`src/rtl/seq_detector_prog_if.sv`:
```
// Serial-pattern detector bus: bit stream, config load, match outputs.
// master = bit source/config, slave = detector.
interface seq_detector_prog_if #(
  parameter int MAX_LEN = 8,
  parameter int CNT_W   = 8,
  parameter int LEN_W   = $clog2(MAX_LEN + 1)
);
  logic               x;
  logic               x_valid;
  logic               cfg_we;
  logic [MAX_LEN-1:0] cfg_pattern;
  logic [LEN_W-1:0]   cfg_len;
  logic               cfg_overlap;
  logic               z;
  logic [CNT_W-1:0]   match_cnt;

  modport master (
    output x, x_valid,
    output cfg_we, cfg_pattern,
    output cfg_len, cfg_overlap,
    input  z, match_cnt
  );

  modport slave (
    input  x, x_valid,
    input  cfg_we, cfg_pattern,
    input  cfg_len, cfg_overlap,
    output z, match_cnt
  );
endinterface

```
`src/rtl/seq_detector_prog.sv`:
```
// Programmable Moore serial-pattern detector with saturating match counter.
// Ports: clk, rst_n (async low), bus (slave: x/x_valid/cfg_* in, z/match_cnt out).
module seq_detector_prog #(
  parameter int MAX_LEN = 8,
  parameter int CNT_W   = 8,
  parameter logic [MAX_LEN-1:0] RST_PAT = MAX_LEN'('h0B),
  parameter int RST_LEN = 4
) (
  input  logic clk,
  input  logic rst_n,
  seq_detector_prog_if.slave bus
);
  localparam int LEN_W = $clog2(MAX_LEN + 1);

  logic [MAX_LEN-1:0] r_pat;
  logic [MAX_LEN-1:0] r_hist;
  logic [LEN_W-1:0]   r_len;
  logic [LEN_W-1:0]   r_fcnt;
  logic               r_ovl;
  logic               r_z;
  logic [CNT_W-1:0]   r_cnt;

  logic [MAX_LEN-1:0] w_nh;
  logic [MAX_LEN-1:0] w_mask;
  logic [LEN_W:0]     w_fnext;
  logic               w_full;
  logic               w_hit;
  logic [LEN_W-1:0]   w_fsat;
  logic [LEN_W-1:0]   w_clen;
  logic               w_acc;

  assign w_nh    = {r_hist[MAX_LEN-2:0], bus.x};
  assign w_fnext = {1'b0, r_fcnt} + 1'b1;
  assign w_full  = w_fnext >= {1'b0, r_len};
  assign w_fsat  = w_full ? r_len
                          : w_fnext[LEN_W-1:0];
  assign w_acc   = bus.x_valid & ~bus.cfg_we;

  always_comb begin
    w_mask = '0;
    for (int i = 0; i < MAX_LEN; i++)
      w_mask[i] = (i < int'(r_len));
  end

  // Only the low len bits take part in the match.
  assign w_hit = w_full &&
    (((w_nh ^ r_pat) & w_mask) == '0);

  always_comb begin
    w_clen = bus.cfg_len;
    if (bus.cfg_len == '0)
      w_clen = LEN_W'(1);
    else if (bus.cfg_len > LEN_W'(MAX_LEN))
      w_clen = LEN_W'(MAX_LEN);
  end

  always_ff @(posedge clk or negedge rst_n) begin
    if (!rst_n) begin
      r_pat  <= RST_PAT;
      r_len  <= LEN_W'(RST_LEN);
      r_ovl  <= 1'b0;
      r_hist <= '0;
      r_fcnt <= '0;
      r_z    <= 1'b0;
      r_cnt  <= '0;
    end else begin
      unique case (1'b1)
        bus.cfg_we: begin
          r_pat  <= bus.cfg_pattern;
          r_len  <= w_clen;
          r_ovl  <= bus.cfg_overlap;
          r_hist <= '0;
          r_fcnt <= '0;
          r_z    <= 1'b0;
          r_cnt  <= '0;
        end
        w_acc: begin
          r_hist <= w_nh;
          r_z    <= w_hit;
          if (w_hit && r_cnt != '1)
            r_cnt <= r_cnt + 1'b1;
          // Non-overlap: matched bits are not reused.
          if (w_hit && !r_ovl)
            r_fcnt <= '0;
          else
            r_fcnt <= w_fsat;
        end
        default: ;
      endcase
    end
  end

  assign bus.z         = r_z;
  assign bus.match_cnt = r_cnt;
endmodule

```
`src/flat_wrapper.sv`:
```
// flat-port wrapper written by rule: the top's interface ports become plain ports
module seq_detector_prog_flat 
#(
  parameter int MAX_LEN = 8,
  parameter int CNT_W   = 8,
  parameter logic [MAX_LEN-1:0] RST_PAT = MAX_LEN'('h0B),
  parameter int RST_LEN = 4
)
  (clk, rst_n, bus_x, bus_x_valid, bus_cfg_we, bus_cfg_pattern, bus_cfg_len, bus_cfg_overlap, bus_z, bus_match_cnt);
  seq_detector_prog_if #(.MAX_LEN(MAX_LEN), .CNT_W(CNT_W)) bus_i ();
  input  logic clk;
  input  logic rst_n;
  input wire logic [$bits(bus_i.x)-1:0] bus_x;
  input wire logic [$bits(bus_i.x_valid)-1:0] bus_x_valid;
  input wire logic [$bits(bus_i.cfg_we)-1:0] bus_cfg_we;
  input wire logic [$bits(bus_i.cfg_pattern)-1:0] bus_cfg_pattern;
  input wire logic [$bits(bus_i.cfg_len)-1:0] bus_cfg_len;
  input wire logic [$bits(bus_i.cfg_overlap)-1:0] bus_cfg_overlap;
  output wire logic [$bits(bus_i.z)-1:0] bus_z;
  output wire logic [$bits(bus_i.match_cnt)-1:0] bus_match_cnt;
  assign bus_i.x = bus_x;
  assign bus_i.x_valid = bus_x_valid;
  assign bus_i.cfg_we = bus_cfg_we;
  assign bus_i.cfg_pattern = bus_cfg_pattern;
  assign bus_i.cfg_len = bus_cfg_len;
  assign bus_i.cfg_overlap = bus_cfg_overlap;
  assign bus_z = bus_i.z;
  assign bus_match_cnt = bus_i.match_cnt;
  seq_detector_prog #(.MAX_LEN(MAX_LEN), .CNT_W(CNT_W), .RST_PAT(RST_PAT), .RST_LEN(RST_LEN)) u_core (.clk(clk), .rst_n(rst_n), .bus(bus_i));
endmodule
```
`config.mk`:
```
export PLATFORM = ihp-sg13g2
export DESIGN_NAME = seq_detector_prog_flat
export DESIGN_NICKNAME = d
export VERILOG_FILES = /design/src/rtl/seq_detector_prog_if.sv /design/src/rtl/seq_detector_prog.sv /design/src/flat_wrapper.sv
export SDC_FILE = /design/constraint.sdc
export NUM_CORES = 1
export LEC_CHECK = 0
export BUFFER_PORTS_ARGS = -buffer_cell sg13g2_buf_2
export CAP_MARGIN = 20
export CORE_ASPECT_RATIO = 1.4
export CORE_UTILIZATION = 51
export DETAILED_ROUTE_END_ITERATION = 10
export PLACE_DENSITY = 0.77
export SYNTH_ARGS = -nofsm -noshare
export SYNTH_HDL_FRONTEND = slang
export SYNTH_SLANG_ARGS = --single-unit
```
`constraint.sdc`:
```
create_clock -name clk -period 1.5 [get_ports clk]
set_clock_uncertainty 0.05 [all_clocks]
set_input_delay 0.075 -clock clk [delete_from_list [all_inputs] [get_ports clk]]
set_output_delay 0.075 -clock clk [all_outputs]
set_load 0.005 [all_outputs]
```
# After elaboration in Yosys (flattened, before gate mapping)
# Cells that the tools add are included.
[totals] output_inout_bits=9 ram_bits=0 romBits=0 n_memories=0 ff_bits=33 in_bits=18 wordCells=42 latch_bits=0
[op_classes] magnitude_cmp=10 reduce_logical=8 muxes=9 n_mul=0 n_eq_ne=2 shift=0 bitwise_logic=4 div_mod_pow=0 add_sub_neg=2
[ops] operator="3-bit by 4-bit less-than comparator with 1-bit output, first input constant" count=4
[ops] operator="4-bit 2-to-1 mux" count=4
[ops] operator="8-bit one-hot mux with 2 select lines" count=1
[ops] operator="7-bit one-hot mux with 2 select lines" count=1
[ops] operator="8-bit by 1-bit adder with 8-bit output, second input constant" count=1
[ops] operator="8-bit bitwise AND" count=1
[ops] operator="8-bit logical NOT" count=1
[ops] operator="1-bit by 4-bit less-than comparator with 1-bit output, first input constant" count=2
[ops] operator="2-bit by 4-bit less-than comparator with 1-bit output, first input constant" count=2
[ops] operator="8-bit 2-to-1 mux" count=1
[ops] operator="8-bit inequality test, second input constant" count=1
[ops] operator="4-bit one-hot mux with 2 select lines" count=1
[ops] operator="8-bit XOR" count=1
[ops] operator="4-bit by 1-bit adder with 5-bit output, second input constant" count=1
[ops] operator="5-bit by 4-bit >= comparator with 1-bit output" count=1
[ops] operator="4-bit > comparator, second input constant" count=1
[ops] operator="4-bit logical NOT" count=1
[ops] operator="1-bit logical AND" count=3
[ops] operator="2-bit inequality test, second input constant" count=1
[ops] operator="1-bit one-hot mux with 2 select lines" count=1
[ops] operator="2-bit AND reduction" count=1
[ops] operator="2-bit nonzero test" count=1
[ops] operator="1-bit bitwise AND" count=1
[ops] operator="1-bit logical NOT" count=1
[ops] operator="1-bit NOT" count=1

# Depth between registers and ports, before layout
# Gate-level depths: netlist of run 1.
[depth] ltp_word=7 depth_mapped=8 depth_no_buf=7

# Worst setup path after synthesis of run 1
# No wires, ideal clock.
[synth_timing] path_type="register to register" startpoint="reg u_core.r_fcnt[1]" endpoint="reg u_core.r_cnt[4] (netlist: u_core.bus.match_cnt[4])" setup_slack_ps=122 stages_incl_launch_ff=9 t_arrival_ps=1206 n_path_buf=1 period_less_slack_ps=1378 setup_time_ps=122 required_time_ps=1328 cell_sequence="dfrbpq_1 nand3_1 o21ai_1 o21ai_1 nor3_2 and2_1 buf_8 and4_1 mux2_1"
[synth_between] elab_chain_len=6
[synth_rtl] element="start: declaration" line="seq_detector_prog.sv:18" rtl="logic [LEN_W-1:0] r_fcnt;"
[synth_rtl] element="start signal: assignment" line="seq_detector_prog.sv:86" rtl="r_fcnt <= w_fsat;"
[synth_rtl] element="4-bit by 1-bit adder with 5-bit output" line="seq_detector_prog.sv:33" rtl="assign w_fnext = {1'b0, r_fcnt} + 1'b1;"
[synth_rtl] element="5-bit by 4-bit >= comparator with 1-bit output" line="seq_detector_prog.sv:34" rtl="assign w_full = w_fnext >= {1'b0, r_len};"
[synth_rtl] element="1-bit logical AND" line="seq_detector_prog.sv:46" rtl="assign w_hit = w_full &&"
[synth_rtl] element="1-bit logical AND" line="seq_detector_prog.sv:80" rtl="if (w_hit && r_cnt != '1)"
[synth_rtl] element="2-bit inequality test (no line)"
[synth_rtl] element="2-bit AND reduction (no line)"
[synth_rtl] element="end signal: assignment" line="seq_detector_prog.sv:81" rtl="r_cnt <= r_cnt + 1'b1;"
[synth_rtl] element="end: declaration" line="seq_detector_prog.sv:21" rtl="logic [CNT_W-1:0] r_cnt;"
# No other way between the ends.
# A chain may end at the register's enable or synchronous reset.

# Worst setup path in the final report of run 1
[layout_timing] startpoint="in bus_x" endpoint="reg u_core.r_cnt[6] (netlist: u_core.bus.match_cnt[6])"
[layout_between] elab_chain_len=7
[layout_rtl] element="start: declaration" line="flat_wrapper.sv:13" rtl="input wire logic [$bits(bus_i.x)-1:0] bus_x;"
[layout_rtl] element="8-bit XOR" line="seq_detector_prog.sv:47" rtl="(((w_nh ^ r_pat) & w_mask) == '0);"
[layout_rtl] element="8-bit bitwise AND" line="seq_detector_prog.sv:47"
[layout_rtl] element="8-bit logical NOT" line="seq_detector_prog.sv:47"
[layout_rtl] element="1-bit logical AND" line="seq_detector_prog.sv:46"
[layout_rtl] element="1-bit logical AND" line="seq_detector_prog.sv:80"
[layout_rtl] element="2-bit inequality test (no line)"
[layout_rtl] element="2-bit AND reduction (no line)"
# No other way between the ends.

==> impl_metrics.py, run 1 <==
metrics = {
    "worst_setup_path": {
        "path_class": "in2reg",
        "r2r-start": "u_core.r_len[3]$_DFFE_PN0P_",
        "cp_top_family": "simple AND/OR/NAND/NOR gates",
        "critPathSlowestCell": "dlygate4sd3_1",
        "critPathLaunchType": "input pin",
        "cp_cell_sequence": "dlygate4sd3_1 > xnor2_1 > a221oi_1 > a22oi_1 > nor3_2 > and2_2 > nand4_1 > mux2_1",
        "critPathBufInv": 1,
        "critical_path.max_stage_delay_ns": 0.39,
        "arrival_ns": 1.46,
        "required_ns": 1.55,
        "critPathMaxFanout": 6,
        "crit_start": "bus_x",
        "cp-end-kind": "flop",
    },
    "final_layout": {
        "post-route-util": 0.640,
        "final_cell_mix": "30 x dfrbpq_1, 26 x buf_2, 24 x nand2_1",
        "design_area_um2": 3900,
        "diodes": 0,
        "final_common_cell": "dfrbpq_1",
        "nets": 276,
        "drive_gt1_frac": 0.167,
        "syn2layout_area_growth_pct": 19.8,
    },
    "floorplanning": {
        "fp.dieArea_um2": 13300,
        "fp.dieW_um": 103,
        "rows": 24,
        "n_tap_cell": 0,
        "num_io_pins": 27,
        "start_util": 0.534,
        "die_h_um": 130,
        "core_area_um2": 6100,
    },
    "detailed_routing": {
        "drt-pass1-iter-count": 4,
        "wl_metal2_um": 3460,
        "drt_wl_total_um": 5740,
        "via_count": 1548,
        "dr_wl_metal3_um": 2090,
        "postRouteAntennaNets": 0,
        "route.metal4.wl_um": 192,
        "drc": 0,
        "vias_per_cell": 5.89,
        "wire_per_inst_um": 21.8,
        "drtIter0Drc": 135,
    },
    "clocking": {
        "path_clk_slew_ns": 0.04,
        "clk_latency_ns": 0.22,
        "h-tree-depth": 3,
        "cts_root_buf": "buf_4",
        "cts_tree": "done",
        "clock-sinks": 33,
        "cts_buffer_depth": 2,
        "cts_made_buffers": 9,
    },
    "pwr": {
        "clkPwrFrac": 0.237,
        "intPower_uw": 1560,
        "p_sw_uw": 336,
        "ir_worst_vdd_uv": 3870,
        "switching_share": 0.178,
        "p_leak_uw": 0.157,
        "comb_power_share": 0.100,
        "power_density_nw_per_um2": 485,
        "p_seq_frac": 0.664,
    },
    "synth": {
        "ys_seq_area_frac": 0.497,
        "synthCells": 199,
        "ys_types": 27,
        "ys_ff_latch": 33,
        "ys.warnings.count": 1,
        "synth_nets": 217,
        "syn_area_per_cell_um2": 16.4,
        "synth_ff_type": "dfrbpq_1",
        "syn_area_um2": 3260,
    },
    "grt": {
        "grt_max_degree": 9,
        "grt_usage": 0.0649,
        "grt_antenna_before_repair": 0,
        "grt_pass1_vias": 1553,
        "grt_overflow_total": 0,
        "grt_pass1_wl_um": 9290,
    },
    "placed_design": {
        "gp_routability_congestion": 0.466,
        "hpwl_um": 4280,
        "portBuffers": 26,
        "place_ws_ns": 0.0720,
        "place_area_um2": 3530,
    },
    "timing": {
        "worst_pin_slew_ns": 0.230,
        "fin_setup_tns_ns": 0,
        "worst_slack_ns": 0.0935,
        "fin_crit_sh": 0.938,
        "hold_violations": 0,
        "slew_headroom": 0.908,
        "finalMaxSlewViolations": 0,
        "final-setup-viol-count": 0,
        "drv_fanout": 0,
        "max_freq_mhz": 711,
        "post-route-min-period_ns": 1.41,
    },
    "worst_hold_path": {
        "hp-class": "in2reg",
        "hp-start": "bus_cfg_len[3]",
    },
    "run": {
        "maxCapViolCount": 0,
    },
    "outcome": {
        "status": "complete, no violations",
    },
}
## worst reg2reg max path, stage delays in order, from the launching register on
cell,delay (ns)
dfrbpq_2,0.21
nand2b_2,0.13
a221oi_1,0.15
a22oi_1,0.12
nor3_2,0.13
and2_2,0.16
nand4_1,0.17
mux2_1,0.16
## routing by layer
| metal | vias up | global-route usage | part of all wire |
|---|---|---|---|
| Metal1 | 830 | - | - |
| Metal2 | 686 | 0.193 | 0.60 |
| Metal3 | 32 | 0.0847 | 0.36 |
| Metal4 | 0 | 0 | 0.033 |
| Metal5 | - | 0 | 0 |
## repair_timing
| action | in CTS | in global routing |
|---|---|---|
| hold buffers | 10 | 0 |
| hold endpoints to repair | 10 | 0 |
| endpoints found under the setup margin | 0 | 11 |
| setup buffers | 0 | 3 |
| gates resized for setup | 0 | 6 |
## cells by family (layout without fill, tap and decap cells)
family                    count (synthesis)  after routing  share of synthesized area
and+or+nand+nor                          89             89                      0.240
AOI/OAI and AO/OA                        42             42                      0.125
buffers and inverters                    16             80                     0.0412
muxes                                    11             11                     0.0613
DFF                                      33             33                      0.497
xor gates and xnor gates                  8              8                     0.0357
## per-stage QoR
step           power (uW)  instances  hold WS [ns]
3_3_place_gp         1430        235         0.165
3_5_place_dp         1430        235         0.168
4_1_cts              1890        261       0.00227
5_1_grt              1960        263        0.0101
6_report             1890        263       0.00940
2_1_floorplan        1370        199        0.0972
## path summary, 6_finish.rpt
path	end	slack, ns	depth (start not counted)
min	u_core.r_len[3]$_DFFE_PN0P_	0.009	3
min in group asynchronous	u_core.r_hist[1]$_DFFE_PN0P_	0.03	1
max in group asynchronous	u_core.r_pat[1]$_DFFE_PN1P_	1.07	2
max reg2reg	u_core.bus.match_cnt[6]$_DFFE_PN0P_	0.10	7
max	u_core.bus.match_cnt[6]$_DFFE_PN0P_	0.09	8
min reg2reg	u_core.bus.z$_DFFE_PN0P_	0.26	2
## power by group through the flow
stage / Combinational, uW / Sequential (uW) / Clock, uW
CTS: 183 / 1250 / 456
floorplan: 112 / 1260 / 0
finish: 189 / 1260 / 448
detailed placement: 166 / 1270 / 0
global placement: 165 / 1260 / 0
global route: 210 / 1260 / 494
## area by class of cell
type                    count  area (um2)
inverters                   8        43.5
clock buffers               9         131
multi-input cells         150        1520
clock inverters             7        38.1
fillers                   314        2200
repair buffers             56         544
flip-flops and latches     33        1620
## flip-flops by register name, indices dropped and copies added, names as in the netlist
register / cells
u_core.r_ovl: 1
u_core.bus.match_cnt: 8
u_core.bus.z: 1
u_core.r_len: 4
u_core.r_fcnt: 4
u_core.r_hist: 7
u_core.r_pat: 8
## synthesized netlist by cell type, types with 5 or more instances
cell,number,share of area
dfrbpq_1,33,0.50
buf_1,6,0.013
inv_1,8,0.013
nor2b_1,10,0.028
nand3_1,6,0.017
nor2_1,18,0.040
mux2_1,11,0.061
nand2_1,24,0.054
xnor2_1,5,0.022
nand2b_1,10,0.028
a21oi_1,18,0.050
o21ai_1,17,0.047
Power figures use the tool's default switching activity.
==> run 2, diff against run 1 <==
CORE_UTILIZATION = 53   (was 51)
CTS_BUF_LIST = sg13g2_buf_8   (was default)
PLACE_DENSITY = 0.79   (was 0.77)
clock period = 1.2 ns   (was 1.5 ns; I/O delays follow)
==> run 2 against run 1 <==
  * The run now ends with negative setup slack unresolved
  * Register-to-register slack lost 0.32 ns
  * Largest cell class unchanged
  * Count of clock-buffer cells in the layout did not move
  * Critical path type is now reg2reg
  * Die area is 2.6% lower
==> impl_metrics.py, run 2 (synthesis gave the netlist of run 1 again) <==
metrics = {
    "worst_setup_path": {
        "critPathMaxFanout": 6,
        "cp-end-kind": "flop",
        "arrival_ns": 1.42,
        "critPathLaunchType": "flop",
        "r2r-start": "u_core.r_fcnt[1]$_DFFE_PN0P_",
        "required_ns": 1.20,
        "r2r_cells": 8,
        "r2r-end": "u_core.bus.match_cnt[4]$_DFFE_PN0P_",
        "path_class": "reg2reg",
        "rrSetupSlack_ns": -0.22,
    },
    "detailed_routing": {
        "via_count": 1725,
        "vias_per_cell": 5.60,
        "drt-pass1-iter-count": 4,
        "drc": 0,
        "postRouteAntennaNets": 0,
        "route.metal4.wl_um": 210,
        "wire_per_inst_um": 21.1,
        "drt_wl_total_um": 6490,
        "wl_metal2_um": 4160,
        "drtIter0Drc": 196,
        "dr_wl_metal3_um": 2120,
    },
    "floorplanning": {
        "start_util": 0.546,
        "fp.dieArea_um2": 12900,
        "num_io_pins": 27,
        "n_tap_cell": 0,
        "rows": 24,
        "die_h_um": 128,
        "fp.dieW_um": 101,
        "core_area_um2": 5970,
    },
    "timing": {
        "max_freq_mhz": 704,
        "hold_violations": 0,
        "rsz0062_at_grt": "true",
        "fin_crit_sh": 1.18,
        "final-setup-viol-count": 13,
        "slew_headroom": 0.903,
        "post-route-min-period_ns": 1.42,
        "worst_slack_ns": -0.221,
        "finalMaxSlewViolations": 0,
        "worst_pin_slew_ns": 0.242,
        "drv_fanout": 0,
    },
    "grt": {
        "grt_max_degree": 9,
        "grt_pass1_wl_um": 10100,
        "grt_pass1_vias": 1641,
        "grt_usage": 0.0726,
        "grt_antenna_before_repair": 0,
        "grt_overflow_total": 0,
    },
    "clocking": {
        "cts_root_buf": "buf_8",
        "cts_made_buffers": 9,
        "clk_latency_ns": 0.17,
        "cts_tree": "done",
        "h-tree-depth": 3,
        "path_clk_slew_ns": 0.03,
        "clock-sinks": 33,
        "cts_buffer_depth": 2,
    },
    "pwr": {
        "p_leak_uw": 0.128,
        "p_sw_uw": 499,
        "intPower_uw": 2270,
        "ir_worst_vdd_uv": 5800,
        "p_seq_frac": 0.568,
        "clkPwrFrac": 0.320,
        "switching_share": 0.180,
        "comb_power_share": 0.112,
        "power_density_nw_per_um2": 638,
    },
    "final_layout": {
        "multiInputGateArea_um2": 1580,
        "final_cell_mix": "65 x buf_1, 32 x buf_2, 28 x dfrbpq_1",
        "diodes": 0,
        "syn2layout_area_growth_pct": 33.2,
        "drive_gt1_frac": 0.214,
        "nets": 321,
        "fillCellCount": 288,
        "seq_area_um2": 1630,
        "instances_no_fill": 308,
        "final_common_cell": "buf_1",
        "design_area_um2": 4340,
    },
    "outcome": {
        "violations": "negative setup slack",
        "status": "finished, violations left",
    },
    "worst_hold_path": {
        "hp-start": "bus_cfg_pattern[7]",
        "hold_end": "u_core.r_pat[7]$_DFFE_PN0P_",
        "hold-path-cell-count": 2,
        "hp-class": "in2reg",
    },
    "placed_design": {
        "dpl.cell_count": 279,
        "gp_routability_congestion": 0.457,
        "hpwl_um": 4800,
        "portBuffers": 26,
        "place_area_um2": 3860,
    },
    "run": {
        "maxCapViolCount": 0,
    },
}
[run 2: cell count changes in the layout (fill, tap and decap cells not counted), moves of 4 or more]
cell           change
buf_4              -9
dlygate4sd3_1      -7
buf_2              +6
nor2_2             +4
buf_1             +45
buf_8             +10
nor2_1             -4
[run 2: cell type report]
type / instances / area share
clock buffers: 9 / 0.0490
clock inverters: 7 / 0.00879
inverters: 8 / 0.0100
multi-input cells: 150 / 0.365
flip-flops and latches: 33 / 0.375
repair buffers: 101 / 0.192
[run 2: worst max-delay path, cell delays in order (launching register included)]
cell and delay [ns]:
dfrbpq_2 0.20, nand3_1 0.18, nor2_2 0.11, nor4_2 0.06, buf_2 0.09, nor3_2 0.12
and2_2 0.17, and4_1 0.16, mux2_1 0.17
[run 2: layer usage]
layer | GRT usage | share of wire | up-vias
Metal1 | - | - | 923
Metal2 | 0.231 | 0.64 | 764
Metal3 | 0.0837 | 0.33 | 38
Metal4 | 0 | 0.032 | 0
Metal5 | 0 | 0 | -
[run 2: power by group through the flow]
stage | combinational, uW | clock [uW] | sequential (uW)
3_3_place_gp | 253 | 0 | 1580
2_1_floorplan | 140 | 0 | 1580
6_report | 309 | 886 | 1570
5_1_grt | 340 | 949 | 1580
4_1_cts | 278 | 896 | 1570
3_5_place_dp | 259 | 0 | 1580
[run 2: worst max-delay path by stage]
stage                                 start                                  end  slack [ns]  depth (start not counted)
5_1_grt        u_core.r_fcnt[1]$_DFFE_PN0P_  u_core.bus.match_cnt[4]$_DFFE_PN0P_       -0.32                          8
2_1_floorplan   u_core.r_len[3]$_DFFE_PN0P_  u_core.bus.match_cnt[4]$_DFFE_PN0P_       -0.12                          8
3_3_place_gp    u_core.r_len[0]$_DFFE_PN0P_  u_core.bus.match_cnt[2]$_DFFE_PN0P_       -0.18                          7
6_report       u_core.r_fcnt[1]$_DFFE_PN0P_  u_core.bus.match_cnt[4]$_DFFE_PN0P_       -0.22                          8
4_1_cts         u_core.r_len[3]$_DFFE_PN0P_  u_core.bus.match_cnt[6]$_DFFE_PN0P_       -0.17                          8
3_5_place_dp    u_core.r_len[3]$_DFFE_PN0P_  u_core.bus.match_cnt[4]$_DFFE_PN0P_       -0.21                          7
[run 2: metrics by stage]
stage	util	worst slack (ns)	total power [uW]	hold WS, ns	TNS, ns
2_1_floorplan	-	-0.125	1720	0.0822	-0.548
3_3_place_gp	0.648	-0.180	1830	0.148	-1.51
3_5_place_dp	0.648	-0.208	1840	0.153	-1.82
4_1_cts	0.708	-0.171	2750	0.0218	-1.57
5_1_grt	0.727	-0.316	2870	0.0216	-3.16
6_report	0.727	-0.221	2770	0.0300	-1.98
[run 2: repair_timing]
action | in CTS | in global routing
resized for setup | 8 | 13
endpoints found under the hold margin | 3 | 0
setup endpoints to repair | 13 | 13
setup buffers | 4 | 6
hold buffers | 3 | 0
pin swaps | 11 | 9
gates cloned | 0 | 0
==> run 3, diff against run 2 <==
ABC_CLOCK_PERIOD_IN_PS = 1300   (was default)
clock period = 1.3 ns   (was 1.2 ns; I/O delays follow)
==> run 3 against run 2 <==
  * The flow still finishes with violations (negative setup slack)
  * Via count decreased by 4.3%
  * Worst hold slack worse by 0.0034 ns
  * Power down 8.5%
  * Clock power fell by 8.4%
  * Routed wire length fell by 8.9%
  * Critical path type unchanged
  * Critical endpoint is now u_core.bus.match_cnt[6]$_DFFE_PN0P_
==> impl_metrics.py, run 3 (synthesis gave the netlist of run 1 again) <==
metrics = {
    "outcome": {
        "status": "finished, violations left",
        "violations": "negative setup slack",
    },
    "timing": {
        "fin_crit_sh": 1.08,
        "slew_headroom": 0.907,
        "drv_fanout": 0,
        "max_freq_mhz": 709,
        "post-route-min-period_ns": 1.41,
        "worst_slack_ns": -0.110,
        "rsz0062_at_grt": "true",
        "hold_violations": 0,
        "worst_pin_slew_ns": 0.233,
        "finalMaxSlewViolations": 0,
        "fin_setup_tns_ns": -0.718,
        "final-setup-viol-count": 12,
    },
    "clocking": {
        "cts_made_buffers": 9,
        "clock-sinks": 33,
        "cts_root_buf": "buf_8",
        "cts_buffer_depth": 2,
        "clk_latency_ns": 0.17,
        "h-tree-depth": 3,
        "path_clk_slew_ns": 0.03,
        "cts_tree": "done",
    },
    "grt": {
        "grt_antenna_before_repair": 0,
        "grt_max_degree": 9,
        "grt_pass1_wl_um": 9310,
        "grt_overflow_total": 0,
        "grt_pass1_vias": 1592,
        "grt_usage": 0.0659,
    },
    "floorplanning": {
        "fp.dieW_um": 101,
        "fp.dieArea_um2": 12900,
        "num_io_pins": 27,
        "core_area_um2": 5970,
        "die_h_um": 128,
        "start_util": 0.546,
        "rows": 24,
        "n_tap_cell": 0,
    },
    "detailed_routing": {
        "via_count": 1651,
        "vias_per_cell": 5.47,
        "dr_wl_metal3_um": 2000,
        "wire_per_inst_um": 19.6,
        "drt_wl_total_um": 5910,
        "drc": 0,
        "wl_metal2_um": 3700,
        "route.metal4.wl_um": 207,
        "drt-pass1-iter-count": 4,
        "drtIter0Drc": 143,
        "postRouteAntennaNets": 0,
    },
    "pwr": {
        "power_density_nw_per_um2": 592,
        "p_leak_uw": 0.131,
        "ir_worst_vdd_uv": 3910,
    },
    "worst_setup_path": {
        "critPathMaxFanout": 6,
        "critPathBufInv": 2,
        "cp-end-kind": "flop",
        "cp.depth": 9,
        "required_ns": 1.30,
        "critPathSlowestCell": "dfrbpq_2",
        "critPathLaunchType": "flop",
        "r2r_cells": 9,
        "critical_path.max_stage_delay_ns": 0.19,
        "cp_cell_sequence": "nand3_1 > buf_1 > nor2_1 > nor4_1 > buf_2 > nor3_2 > and2_2 > nand4_1 > mux2_1",
        "path_class": "reg2reg",
        "arrival_ns": 1.41,
        "cp_top_family": "simple AND/OR/NAND/NOR gates",
    },
    "placed_design": {
        "hpwl_um": 4390,
        "gp_routability_congestion": 0.455,
        "place_area_um2": 3830,
        "portBuffers": 26,
    },
    "final_layout": {
        "fillCellCount": 294,
        "final_common_cell": "buf_1",
        "nets": 315,
        "post-route-util": 0.716,
        "multiInputGateArea_um2": 1540,
        "drive_gt1_frac": 0.205,
        "final_cell_mix": "57 x buf_1, 33 x buf_2, 27 x dfrbpq_1",
        "seq_area_um2": 1630,
        "syn2layout_area_growth_pct": 31.3,
        "design_area_um2": 4270,
        "diodes": 0,
    },
    "run": {
        "maxCapViolCount": 0,
    },
    "worst_hold_path": {
        "hp-class": "in2reg",
        "hold-path-cell-count": 3,
    },
}
-- run 3: changes by cell type in the layout (fill, tap and decap cells not counted), moves of 2 or more --
| cell | before | now |
|---|---|---|
| a21oi_2 | 3 | 1 |
| a21oi_1 | 15 | 17 |
| nor2_2 | 4 | 1 |
| buf_1 | 65 | 57 |
| nor2_1 | 14 | 17 |
-- run 3: layout make-up --
class / instances / area share
clock inverters: 7 / 0.00892
inverters: 8 / 0.0106
repair buffers: 95 / 0.189
clock buffers: 9 / 0.0497
flip-flops and latches: 33 / 0.381
multi-input cells: 150 / 0.361
-- run 3: layer usage --
| metal | vias to the layer above | part of all wire | GRT usage |
|---|---|---|---|
| Metal1 | 914 | - | - |
| Metal2 | 697 | 0.63 | 0.198 |
| Metal3 | 40 | 0.34 | 0.0846 |
| Metal4 | 0 | 0.035 | 0 |
| Metal5 | - | 0 | 0 |
-- run 3: what timing repair did --
item | 4_1_cts | 5_1_grt
gates resized for setup | 5 | 11
pin swaps | 14 | 11
hold endpoints to repair | 3 | 0
setup buffers | 5 | 7
endpoints found under the setup margin | 8 | 13
hold buffers | 3 | 0
-- run 3: tightest hold or removal path, delay by kind of cell --
family | cells | cell delay [ns]
buffers and inverters | 1 | 0.06
and+or+nand+nor | 1 | 0.04
AOI/OAI and AO/OA | 1 | 0.04
-- run 3: final timing paths --
check                                                   from  slack (ns)                             endpoint
worst min register to register  u_core.r_hist[6]$_DFFE_PN0P_        0.26         u_core.r_hist[6]$_DFFE_PN0P_
worst min-delay path                          bus_cfg_len[1]        0.03          u_core.r_len[1]$_DFFE_PN0P_
worst max register to register  u_core.r_fcnt[1]$_DFFE_PN0P_       -0.11  u_core.bus.match_cnt[6]$_DFFE_PN0P_
worst max-delay path            u_core.r_fcnt[1]$_DFFE_PN0P_       -0.11  u_core.bus.match_cnt[6]$_DFFE_PN0P_
min in group asynchronous                              rst_n        0.09  u_core.bus.match_cnt[3]$_DFFE_PN0P_
max in group asynchronous                              rst_n        0.81         u_core.r_hist[4]$_DFFE_PN0P_
-- run 3: power by group --
part | switching [uW] | internal, uW
clock | 289 | 523
combinational | 132 | 138
sequential | 22.0 | 1430
-- run 3: metrics by stage --
stage	power [uW]	hold WS, ns	worst slack (ns)	instances
after CTS	2530	0.0204	-0.0715	296
final	2530	0.0265	-0.110	302
after floorplan	1590	0.0872	-0.0251	199
after detailed placement	1690	0.147	-0.0830	272
after global placement	1690	0.157	-0.0597	272
after global routing	2620	0.0268	-0.196	302
